## config.mk

```make
export PLATFORM = ihp-sg13g2
export DESIGN_NAME = mult_nxn_approx_ssd
export DESIGN_NICKNAME = d
export VERILOG_FILES = /design/src/rtl/mult_nxn_approx_ssd.sv
export SDC_FILE = /design/constraint.sdc
export NUM_CORES = 1
export LEC_CHECK = 0
export BUFFER_PORTS_ARGS = -buffer_cell sg13g2_buf_2
export CAP_MARGIN = 0
export CORE_MARGIN = 20
export CORE_UTILIZATION = 40
export CTS_BUF_LIST = sg13g2_buf_16
export DETAILED_ROUTE_END_ITERATION = 10
export PLACE_DENSITY_LB_ADDON = 0.15
export SLEW_MARGIN = 25
export SYNTH_ARGS = -nofsm -noshare
export SYNTH_HDL_FRONTEND = slang
export SYNTH_SLANG_ARGS = --single-unit
```

## constraint.sdc

```tcl
create_clock -name clk -period 3.2 [get_ports clk]
set_input_delay 0.64 -clock clk [delete_from_list [all_inputs] [get_ports clk]]
set_output_delay 0.64 -clock clk [all_outputs]
set_load 0.05 [all_outputs]
```

## src/rtl/mult_nxn_approx_ssd.sv

```systemverilog
// Sequential radix-2 shift-add multiplier with optional approximate mode
// (operand LSBs truncated) and a multiplexed hex seven-segment display of
// the last completed product.
module mult_nxn_approx_ssd #(
    parameter int unsigned WIDTH      = 8,
    parameter int unsigned APPROX_LSB = 2,
    parameter int unsigned REFRESH    = 10000,
    localparam int unsigned NDIG      = (2 * WIDTH + 3) / 4
) (
    input  logic               clk,
    input  logic               rst_n,
    input  logic [WIDTH-1:0]   a,
    input  logic [WIDTH-1:0]   b,
    input  logic               mode,
    input  logic               start,
    output logic               busy,
    output logic               done,
    output logic [2*WIDTH-1:0] m,
    output logic [NDIG-1:0]    digit,
    output logic [7:0]         seven_seg
);

    localparam int unsigned PW = 2 * WIDTH;
    localparam int unsigned CW = $clog2(WIDTH);
    localparam int unsigned RW = $clog2(REFRESH);
    localparam int unsigned IW = $clog2(NDIG);

    localparam logic [WIDTH-1:0] ApproxMask = {WIDTH{1'b1}} << APPROX_LSB;
    localparam logic [CW-1:0]    CntMax     = CW'(WIDTH - 1);
    localparam logic [RW-1:0]    RefMax     = RW'(REFRESH - 1);
    localparam logic [IW-1:0]    IdxMax     = IW'(NDIG - 1);

    typedef enum logic [1:0] {StIdle, StRun, StDone} state_e;

    state_e           state_q, state_d;
    logic [PW-1:0]    mcand_q, mcand_d;
    logic [WIDTH-1:0] mplr_q, mplr_d;
    logic [PW-1:0]    acc_q, acc_d;
    logic [CW-1:0]    cnt_q, cnt_d;
    logic [PW-1:0]    m_q, m_d;
    logic [RW-1:0]    refresh_q, refresh_d;
    logic [IW-1:0]    idx_q, idx_d;

    logic [WIDTH-1:0] op_a, op_b;
    logic [PW-1:0]    sum;
    logic [4*NDIG-1:0] m_ext;
    logic [3:0]       nib;

    assign op_a = mode ? (a & ApproxMask) : a;
    assign op_b = mode ? (b & ApproxMask) : b;
    // Partial product for the current multiplier bit (LSB of shifted copy).
    assign sum  = acc_q + (mplr_q[0] ? mcand_q : '0);

    assign busy = (state_q == StRun);
    assign done = (state_q == StDone);
    assign m    = m_q;

    // State and datapath registers.
    always_ff @(posedge clk or negedge rst_n) begin
        if (!rst_n) begin
            state_q <= StIdle;
            mcand_q <= '0;
            mplr_q  <= '0;
            acc_q   <= '0;
            cnt_q   <= '0;
            m_q     <= '0;
        end else begin
            state_q <= state_d;
            mcand_q <= mcand_d;
            mplr_q  <= mplr_d;
            acc_q   <= acc_d;
            cnt_q   <= cnt_d;
            m_q     <= m_d;
        end
    end

    // FSM next-state and shift-add datapath.
    always_comb begin
        state_d = state_q;
        mcand_d = mcand_q;
        mplr_d  = mplr_q;
        acc_d   = acc_q;
        cnt_d   = cnt_q;
        m_d     = m_q;
        unique case (state_q)
            StIdle: begin
                if (start) begin
                    mcand_d = {{WIDTH{1'b0}}, op_a};
                    mplr_d  = op_b;
                    acc_d   = '0;
                    cnt_d   = '0;
                    state_d = StRun;
                end
            end
            StRun: begin
                acc_d   = sum;
                mcand_d = mcand_q << 1;
                mplr_d  = mplr_q >> 1;
                cnt_d   = cnt_q + 1'b1;
                if (cnt_q == CntMax) begin
                    m_d     = sum;
                    state_d = StDone;
                end
            end
            StDone: begin
                state_d = StIdle;
            end
            default: begin
                state_d = StIdle;
            end
        endcase
    end

    // Display scan registers, free-running regardless of the FSM.
    always_ff @(posedge clk or negedge rst_n) begin
        if (!rst_n) begin
            refresh_q <= '0;
            idx_q     <= '0;
        end else begin
            refresh_q <= refresh_d;
            idx_q     <= idx_d;
        end
    end

    // Refresh counter wrap advances the digit index.
    always_comb begin
        refresh_d = refresh_q + 1'b1;
        idx_d     = idx_q;
        if (refresh_q == RefMax) begin
            refresh_d = '0;
            idx_d     = (idx_q == IdxMax) ? '0 : idx_q + 1'b1;
        end
    end

    // Zero-extend so the top nibble is well defined for any width.
    assign m_ext = (4 * NDIG)'(m_q);

    // Digit enable and nibble select; index 0 shows the most significant nibble.
    always_comb begin
        nib   = '0;
        digit = '0;
        for (int i = 0; i < NDIG; i++) begin
            if (idx_q == IW'(i)) begin
                nib      = m_ext[4*(NDIG-1-i) +: 4];
                digit[i] = 1'b1;
            end
        end
    end

    // Hex to active-high segments, dp always off.
    always_comb begin
        seven_seg = 8'h00;
        unique case (nib)
            4'h0: seven_seg = 8'h3F;
            4'h1: seven_seg = 8'h06;
            4'h2: seven_seg = 8'h5B;
            4'h3: seven_seg = 8'h4F;
            4'h4: seven_seg = 8'h66;
            4'h5: seven_seg = 8'h6D;
            4'h6: seven_seg = 8'h7D;
            4'h7: seven_seg = 8'h07;
            4'h8: seven_seg = 8'h7F;
            4'h9: seven_seg = 8'h6F;
            4'hA: seven_seg = 8'h77;
            4'hB: seven_seg = 8'h7C;
            4'hC: seven_seg = 8'h39;
            4'hD: seven_seg = 8'h5E;
            4'hE: seven_seg = 8'h79;
            4'hF: seven_seg = 8'h71;
            default: seven_seg = 8'h00;
        endcase
    end

endmodule

```

==> results.json, run 1 <==
{
  "wire_per_inst_um": 25.4,
  "maxSlewViolCount": 0,
  "cts_max_level": 4,
  "syn_inst": 551,
  "min_period_ps": 2160,
  "status": "complete, but fails checks",
  "final_layout_size_suffix_gt1_frac": 0.119,
  "cts_made_buffers": 17,
  "first_pass_iters": 7,
  "route.antenna.remaining_nets": 0,
  "clock_skew_ps": 6.42,
  "rows": 37,
  "wl_um": 15800,
  "avgSynthCellArea_um2": 15.4,
  "grt_start_max_net_pins": 17,
  "yosys-top-cells-count": "77 x dfrbpq_1, 66 x nand2_1, 52 x o21ai_1, 38 x nor2_1, 34 x buf_1",
  "p_leak_nw": 718,
  "cap_violations": 0,
  "gp_congestion": 0.503,
  "ys.flop_type": "dfrbpq_1",
  "critPathMaxFanout": 8,
  "grt_pass1_wl_um": 24800,
  "rsz0062_at_grt": "false",
  "coreArea_um2": 20300,
  "dp_hpwl_um": 12200,
  "path_class": "flop to primary output",
  "antenna_cells": 0,
  "ys_ff_latch": 77,
  "clock-sinks": 77,
  "synth_largest_area_cell": "dfrbpq_1",
  "yosysSeqAreaShare": 0.445,
  "hold_buffers": 0,
  "cts_resized": 0,
  "synth_top_area_share": 0.445,
  "cts_tree": "built",
  "stdcell_area_um2": 9600,
  "layout_setup_ws_ps": 1040,
  "crit_arrival_ps": 1520,
  "num_vias": 3956,
  "antenna_found_initial": 0,
  "p_total_mw": 4.41,
  "yosysUniqueCellTypes": 35,
  "setup.worst_path.start_class": "flop",
  "finalNetCount": 642,
  "die_x_um": 186,
  "yosysWarnings": 1,
  "worstMarginPinSlew_ps": 711,
  "drc": 0,
  "violations": "max-fanout violations",
  "grt-ovfl-total": 0,
  "syn-cell-area_um2": 8470,
  "clock-root-buffer": "buf_16",
  "fillers": 1220,
  "power.density_nw_per_um2": 459,
  "synthTopCellsByArea": "dfrbpq_1 45%, nand2_1 5.7%, o21ai_1 5.6%",
  "path_clk_slew_ps": 20,
  "gr-usage-all-layers": 0.0631,
  "setup_viol": 0,
  "setup_tns_ps": 0,
  "syn-num-nets": 571,
  "die_area_um2": 34400,
  "clk_latency_ps": 210,
  "pre_cts_ws_ps": 1240,
  "area_growth_pct": 13.3,
  "postLayoutCoreUtil": 0.474,
  "drv_fanout": 1,
  "cts.path.max_buffers": 2,
  "hold_path_class": "flop to flop",
  "critPathCaptureType": "primary output",
  "post_cts.repair.setup_buffers": 0,
  "via_per_inst": 6.35,
  "ir_drop_uv": 5570,
  "grt_pass1_vias": 3941,
  "synth_most_common_cell": "dfrbpq_1",
  "ios": 50,
  "crit_required_ps": 2560,
  "start_util": 0.418,
  "finalCritPeriodShare": 0.674,
  "drtIter0Drc": 197,
  "io_buffers": 48,
  "placed_area_um2": 8810,
  "die_h_um": 186,
  "slew_headroom": 0.716,
  "hold_violations": 0,
  "num_tap_cells": 0,
  "fmax_mhz": 464
}
[sequential cells by signal, summed over array words and instances (netlist names)]
register   cells
acc_q         16
refresh_q     14
mplr_q         8
idx_q          2
m             16
mcand_q       16
state_q        2
cnt_q          3
[worst max-delay path, cell delays in order (launching register included)]
cell      delay, ps
dfrbpq_1        260
buf_1           200
mux4_1          320
buf_1           160
o21ai_1         130
a22oi_1          90
buf_2           150
[layer usage]
layer | track usage | up-vias | wire length, um
Metal5 | 0 | - | 0
Metal4 | 0.000658 | 0 | 351
Metal3 | 0.106 | 59 | 7480
Metal2 | 0.151 | 1812 | 8000
Metal1 | - | 2085 | -
[cells in the final DEF, fill, tap and decap left out, drive strengths merged, types with 7 or more instances in the layout]
cell type	n
and2	20
dfrbpq	77
nand4	7
xor2	19
a21o	22
nor3	15
nand3b	9
nor2	38
inv	33
nor2b	7
xnor2	24
nand3	17
buf	117
o21ai	52
or2	7
a21oi	32
a22oi	26
nand2b	7
nand2	66
[kinds of logic (layout without fill, tap and decap cells)]
family,count (synthesis),count (layout),synth area share
AO/OA/AOI/OAI,137,137,0.166
multiplexers,9,9,0.0287
buffers and inverters,78,150,0.0752
other,1,1,0.000857
flip-flops,77,77,0.445
AND/OR/NAND/NOR,206,206,0.211
XOR/XNOR,43,43,0.0737
[layout make-up]
| cell class | count | area, um^2 | share of cell area |
|---|---|---|---|
| inverters | 30 | 165 | 0.0172 |
| clock buffers | 17 | 771 | 0.0803 |
| multi-input cells | 395 | 4060 | 0.422 |
| clock inverters | 3 | 16.3 | 0.00170 |
| repair buffers | 100 | 813 | 0.0847 |
| tie cells | 1 | 7.26 | 0.000756 |
| flip-flops and latches | 77 | 3770 | 0.393 |
[per-stage QoR]
step | instances | hold WS, ps
CTS | 623 | 286
global route | 623 | 300
floorplan | 551 | 259
global placement | 603 | 272
detailed placement | 603 | 277
finish | 623 | 283
[path summary, 6_finish.rpt]
kind	start	end	slack, ps	cells after the start
setup / recovery	idx_q[0]$_DFFE_PN0P_	seven_seg[1]	1040	6
hold reg to reg	refresh_q[0]$_DFF_PN0_	refresh_q[0]$_DFF_PN0_	280	1
max in group asynchronous	rst_n	m[6]$_DFFE_PN0P_	1810	4
hold / removal	refresh_q[0]$_DFF_PN0_	refresh_q[0]$_DFF_PN0_	280	1
setup reg to reg	state_q[1]$_DFFE_PN0P_	m[13]$_DFFE_PN0P_	1300	8
min in group asynchronous	rst_n	mplr_q[5]$_DFFE_PN0P_	640	1
[where the power goes]
group	total [mW]	switching, mW	internal [mW]
logic	1.41	0.884	0.521
registers	1.92	0.200	1.72
clock network	1.09	0.320	0.768
total	4.41	1.40	3.01
Note: power is estimated with default switching activity, not from simulation.
==> inputs of run 2 (changes only) <==
--- a/config.mk
+++ b/config.mk
@@ -5,6 +5,7 @@
 export SDC_FILE = /design/constraint.sdc
 export NUM_CORES = 1
 export LEC_CHECK = 0
+export ABC_AREA = 1
 export BUFFER_PORTS_ARGS = -buffer_cell sg13g2_buf_2
 export CAP_MARGIN = 0
 export CORE_MARGIN = 20
==> constraint.sdc (replaced) <==
create_clock -name clk -period 2.2 [get_ports clk]
set_input_delay 0.44 -clock clk [delete_from_list [all_inputs] [get_ports clk]]
set_output_delay 0.44 -clock clk [all_outputs]
set_load 0.05 [all_outputs]
==> run 2 against run 1 <==
Worst hold slack lost 8.1 ps; via count down 10%; utilization grew 1.2 points; cell count down 4.5%; synthesized cell count is 7.3% lower; flip-flop and latch count unchanged; largest power group unchanged; critical path depth increased by 4; clock-buffer cell count did not move; critical endpoint unchanged; register-to-register slack got worse by 1100 ps; die area is 9.7% lower; non-clock buffer count down 17; the flow still finishes with violations (max-fanout violations).
==> results.json, run 2 <==
{
  "drtIter0Drc": 102,
  "grt_start_max_net_pins": 17,
  "num_tap_cells": 0,
  "rows": 35,
  "post_cts.repair.setup_buffers": 0,
  "fillers": 1068,
  "grt_pass1_vias": 3760,
  "gp_congestion": 0.518,
  "yosysWarnings": 1,
  "cts_resized": 0,
  "clock_skew_ps": 7.26,
  "finalNetCount": 614,
  "ir_drop_uv": 20700,
  "clk_latency_ps": 210,
  "path_clk_slew_ps": 20,
  "cts_made_buffers": 17,
  "slew_headroom": 0.803,
  "clock-sinks": 77,
  "synth_largest_area_cell": "dfrbpq_1",
  "yosysUniqueCellTypes": 26,
  "rsz0062_at_grt": "false",
  "setup_viol": 0,
  "antenna_cells": 0,
  "cts_tree": "built",
  "die_area_um2": 31100,
  "fin_hold_ws_ps": 275,
  "via_per_inst": 5.96,
  "ios": 50,
  "maxSlewViolCount": 0,
  "worstMarginPinSlew_ps": 493,
  "synth_most_common_cell": "nand2_1",
  "coreArea_um2": 18000,
  "yosysSeqAreaShare": 0.508,
  "path_class": "flop to primary output",
  "syn-cell-area_um2": 7430,
  "min_period_ps": 2000,
  "postLayoutCoreUtil": 0.486,
  "start_util": 0.414,
  "final_layout_size_suffix_gt1_frac": 0.155,
  "fmax_mhz": 499,
  "synth_top_area_share": 0.508,
  "cts_max_level": 4,
  "critPathMaxFanout": 6,
  "route.antenna.remaining_nets": 0,
  "critPathCaptureType": "primary output",
  "status": "complete, but fails checks",
  "ys_ff_latch": 77,
  "crit_required_ps": 1760,
  "antenna_found_initial": 0,
  "power.density_nw_per_um2": 694,
  "layoutNonFillerInstCount": 595,
  "wl_um": 14000,
  "drc": 0,
  "synthTopCellsByArea": "dfrbpq_1 51%, nand2_1 8.4%, o21ai_1 7.9%",
  "num_vias": 3548,
  "gr-usage-all-layers": 0.0626,
  "drv_fanout": 1,
  "crit_arrival_ps": 1560,
  "die_h_um": 176,
  "io_buffers": 48,
  "grt-ovfl-total": 0,
  "setup.worst_path.start_class": "flop",
  "grt_pass1_wl_um": 22700,
  "syn-num-nets": 531,
  "violations": "max-fanout violations",
  "first_pass_iters": 4,
  "final_cell_mix": "86 x nand2_1, 78 x inv_1, 77 x dfrbpq_1, 65 x o21ai_1, 48 x buf_2",
  "ys.flop_type": "dfrbpq_1",
  "final_common_cell": "nand2_1",
  "hold_path_class": "flop to flop",
  "yosys-top-cells-count": "86 x nand2_1, 77 x dfrbpq_1, 76 x inv_1, 65 x o21ai_1, 34 x nor2_1",
  "setup_tns_ps": 0,
  "finalCritPeriodShare": 0.910,
  "hold_violations": 0,
  "dp_cells": 575,
  "die_x_um": 176,
  "wire_per_inst_um": 23.5,
  "p_leak_nw": 627,
  "hold_buffers": 0,
  "cap_violations": 0,
  "clock-root-buffer": "buf_16",
  "avgSynthCellArea_um2": 14.5,
  "p_total_mw": 6.06,
  "syn_inst": 511,
  "cts.path.max_buffers": 2,
  "dp_hpwl_um": 11100,
  "area_growth_pct": 17.5
}
==> run 2: changes by cell type in the layout (fill, tap and decap cells not counted), moves of 13 or more <==
cell     previous run  this run
inv_1              32        78
nand2_2             0        24
and2_1             20         0
nand2_1            66        86
a21o_1             21         2
buf_1              52        35
xor2_1             19         4
xnor2_1            24        10
o21ai_1            52        65
==> run 2: final timing paths <==
| kind | startpoint | endpoint | slack (ps) | depth (start not counted) |
|---|---|---|---|---|
| max | idx_q[0]$_DFFE_PN0P_ | seven_seg[1] | 200 | 10 |
| min | refresh_q[2]$_DFF_PN0_ | refresh_q[2]$_DFF_PN0_ | 270 | 1 |
| max reg2reg | mplr_q[0]$_DFFE_PN0P_ | acc_q[15]$_DFFE_PN0P_ | 230 | 24 |
| min reg2reg | refresh_q[2]$_DFF_PN0_ | refresh_q[2]$_DFF_PN0_ | 270 | 1 |
| max in group asynchronous | rst_n | m[5]$_DFFE_PN0P_ | 1260 | 3 |
| min in group asynchronous | rst_n | mcand_q[5]$_DFFE_PN0P_ | 450 | 1 |
==> run 2: area by class of cell <==
| cell class | count | area (um^2) | area share |
|---|---|---|---|
| inverters | 76 | 415 | 0.0476 |
| flip-flops and latches | 77 | 3770 | 0.432 |
| clock inverters | 3 | 16.3 | 0.00187 |
| repair buffers | 83 | 689 | 0.0790 |
| clock buffers | 17 | 771 | 0.0883 |
| multi-input cells | 338 | 3060 | 0.350 |
| tie cells | 1 | 7.26 | 0.000831 |
==> run 2: layer usage <==
metal / track usage / routed length, um
Metal3: 0.109 / 6830
Metal2: 0.145 / 6930
Metal4: 0 / 217
Metal5: 0 / 0
==> run 2: stage by stage <==
stage	instance area [um^2]	setup WS, ps
final	8730	198
after global routing	8730	29.7
after CTS	8730	204
after detailed placement	7940	242
after global placement	7940	358
after floorplan	7430	227
==> run 2: critical path, stage by stage (launching register included) <==
cell	delay, ps
dfrbpq_1	190
inv_1	70
nor2_1	210
a22oi_1	130
nand3b_1	110
inv_1	80
nor2_1	100
nor2_1	90
a21oi_1	120
nand2b_1	100
buf_2	150
==> run 2: power by group <==
group | internal [mW] | switching (mW)
registers | 2.54 | 0.199
logic | 0.522 | 1.22
clock network | 1.12 | 0.467
total | 4.18 | 1.88
==> run 2: cell families (layout without fill, tap and decap cells) <==
logic type,after synthesis,in the layout,synth area share
other cells,1,1,0.000977
mux,2,2,0.00488
compound gates,114,114,0.145
xor+xnor,14,14,0.0273
flops,77,77,0.508
buf+inv,95,179,0.0801
simple gates,208,208,0.234
==> inputs of run 3 (changes only) <==
--- a/config.mk
+++ b/config.mk
@@ -8,7 +8,6 @@
 export ABC_AREA = 1
 export BUFFER_PORTS_ARGS = -buffer_cell sg13g2_buf_2
 export CAP_MARGIN = 0
-export CORE_MARGIN = 20
 export CORE_UTILIZATION = 40
 export CTS_BUF_LIST = sg13g2_buf_16
 export DETAILED_ROUTE_END_ITERATION = 10
==> run 3 against run 2 <==
The flow still finishes with violations (max-fanout violations); clock power about the same; global-route usage increased by 0.40 points; flip-flop and latch count stayed put; maximum frequency fell by 1.9%; total power increased by 0.11%; critical path depth did not move; routed wire length up 0.91%; combinational power about the same; non-clock buffer count down 1; highest routed layer unchanged.
==> results.json, run 3 (synthesis gave the netlist of run 2 again) <==
{
  "die_h_um": 171,
  "clock-sinks": 77,
  "fin_hold_ws_ps": 274,
  "crit_required_ps": 1760,
  "finalNetCount": 613,
  "status": "complete, but fails checks",
  "slew_headroom": 0.782,
  "path_class": "flop to primary output",
  "p_leak_nw": 630,
  "wl_um": 14100,
  "ios": 50,
  "hold_buffers": 0,
  "layout_setup_ws_ps": 158,
  "path_clk_slew_ps": 20,
  "violations": "max-fanout violations",
  "pre_cts_ws_ps": 219,
  "final_layout_size_suffix_gt1_frac": 0.158,
  "clk_latency_ps": 210,
  "finalCritPeriodShare": 0.928,
  "cts_max_level": 4,
  "start_util": 0.414,
  "grt_pass1_vias": 3659,
  "first_pass_iters": 4,
  "power.density_nw_per_um2": 695,
  "rsz0062_at_grt": "true",
  "antenna_cells": 0,
  "hold_path_class": "flop to flop",
  "setup.worst_path.start_class": "flop",
  "die_area_um2": 29300,
  "cts.path.max_buffers": 2,
  "grt_pass1_wl_um": 22400,
  "via_per_inst": 5.95,
  "stdcell_area_um2": 8730,
  "hold_violations": 0,
  "clock_skew_ps": 4.08,
  "antenna_found_initial": 0,
  "drc": 0,
  "rows": 35,
  "clock-root-buffer": "buf_16",
  "gp_congestion": 0.469,
  "dp_hpwl_um": 11000,
  "final_common_cell": "nand2_1",
  "wire_per_inst_um": 23.8,
  "cts_resized": 0,
  "grt-ovfl-total": 0,
  "num_tap_cells": 0,
  "io_buffers": 48,
  "grt_start_max_net_pins": 17,
  "drtIter0Drc": 135,
  "num_vias": 3533,
  "gr-usage-all-layers": 0.0666,
  "area_growth_pct": 17.4,
  "maxSlewViolCount": 0,
  "crit_arrival_ps": 1600,
  "critPathMaxFanout": 7,
  "ir_drop_uv": 16600,
  "cap_violations": 0,
  "min_period_ps": 2040,
  "route.antenna.remaining_nets": 0,
  "worstMarginPinSlew_ps": 546,
  "die_x_um": 171,
  "placed_area_um2": 7930,
  "critPathCaptureType": "primary output",
  "fmax_mhz": 490,
  "coreArea_um2": 18000,
  "post_cts.repair.setup_buffers": 0,
  "setup_viol": 0,
  "final_cell_mix": "86 x nand2_1, 78 x inv_1, 77 x dfrbpq_1, 65 x o21ai_1, 50 x buf_2",
  "cts_made_buffers": 17,
  "cts_tree": "built",
  "drv_fanout": 1
}
[run 3: power by group]
group	internal, mW	switching [mW]	total, mW
Clock	1.12	0.472	1.59
Combinational	0.522	1.22	1.74
Sequential	2.54	0.196	2.73
[run 3: cell type report]
cell class / instances / area, um^2
inverter: 76 / 415
multi-input combinational: 338 / 3060
tie: 1 / 7.26
fill: 1063 / 9250
clock inverter: 3 / 16.3
sequential: 77 / 3770
timing repair buffer: 82 / 686
clock buffer: 17 / 771
[run 3: worst paths after layout]
check                                    endpoint              startpoint  slack (ps)  cells past startpoint
max in group asynchronous  refresh_q[3]$_DFF_PN0_                   rst_n        1180                      3
setup / recovery                     seven_seg[3]    idx_q[0]$_DFFE_PN0P_         160                     10
min in group asynchronous  mcand_q[5]$_DFFE_PN0P_                   rst_n         460                      1
hold reg to reg            refresh_q[2]$_DFF_PN0_  refresh_q[2]$_DFF_PN0_         270                      1
hold / removal             refresh_q[2]$_DFF_PN0_  refresh_q[2]$_DFF_PN0_         270                      1
setup reg to reg            acc_q[14]$_DFFE_PN0P_   mplr_q[0]$_DFFE_PN0P_         270                     23
[run 3: metal layers]
| layer | up-vias | part of all wire | wire length (um) | track usage |
|---|---|---|---|---|
| Metal5 | - | 0 | 0 | 0 |
| Metal2 | 1599 | 0.50 | 7050 | 0.156 |
| Metal3 | 55 | 0.48 | 6820 | 0.114 |
| Metal1 | 1879 | - | - | - |
| Metal4 | 0 | 0.017 | 242 | 0 |
[run 3: metrics by stage]
stage           util  cells  power [mW]  TNS (ps)
5_1_grt        0.486    594        6.38     -10.7
3_5_place_dp   0.441    574        4.49         0
3_3_place_gp   0.441    574        4.47         0
6_report       0.486    594        6.07         0
4_1_cts        0.485    594        6.10         0
2_1_floorplan      -    511        3.98         0
[run 3: critical path: stages, from the launching register on]
cell and delay (ps):
dfrbpq_1 190, inv_1 70, nor2_1 100, a22oi_1 110
nand3_1 210, inv_2 120, nor2_1 100, a21oi_1 140
nor2_1 60, a22oi_1 100, buf_2 170
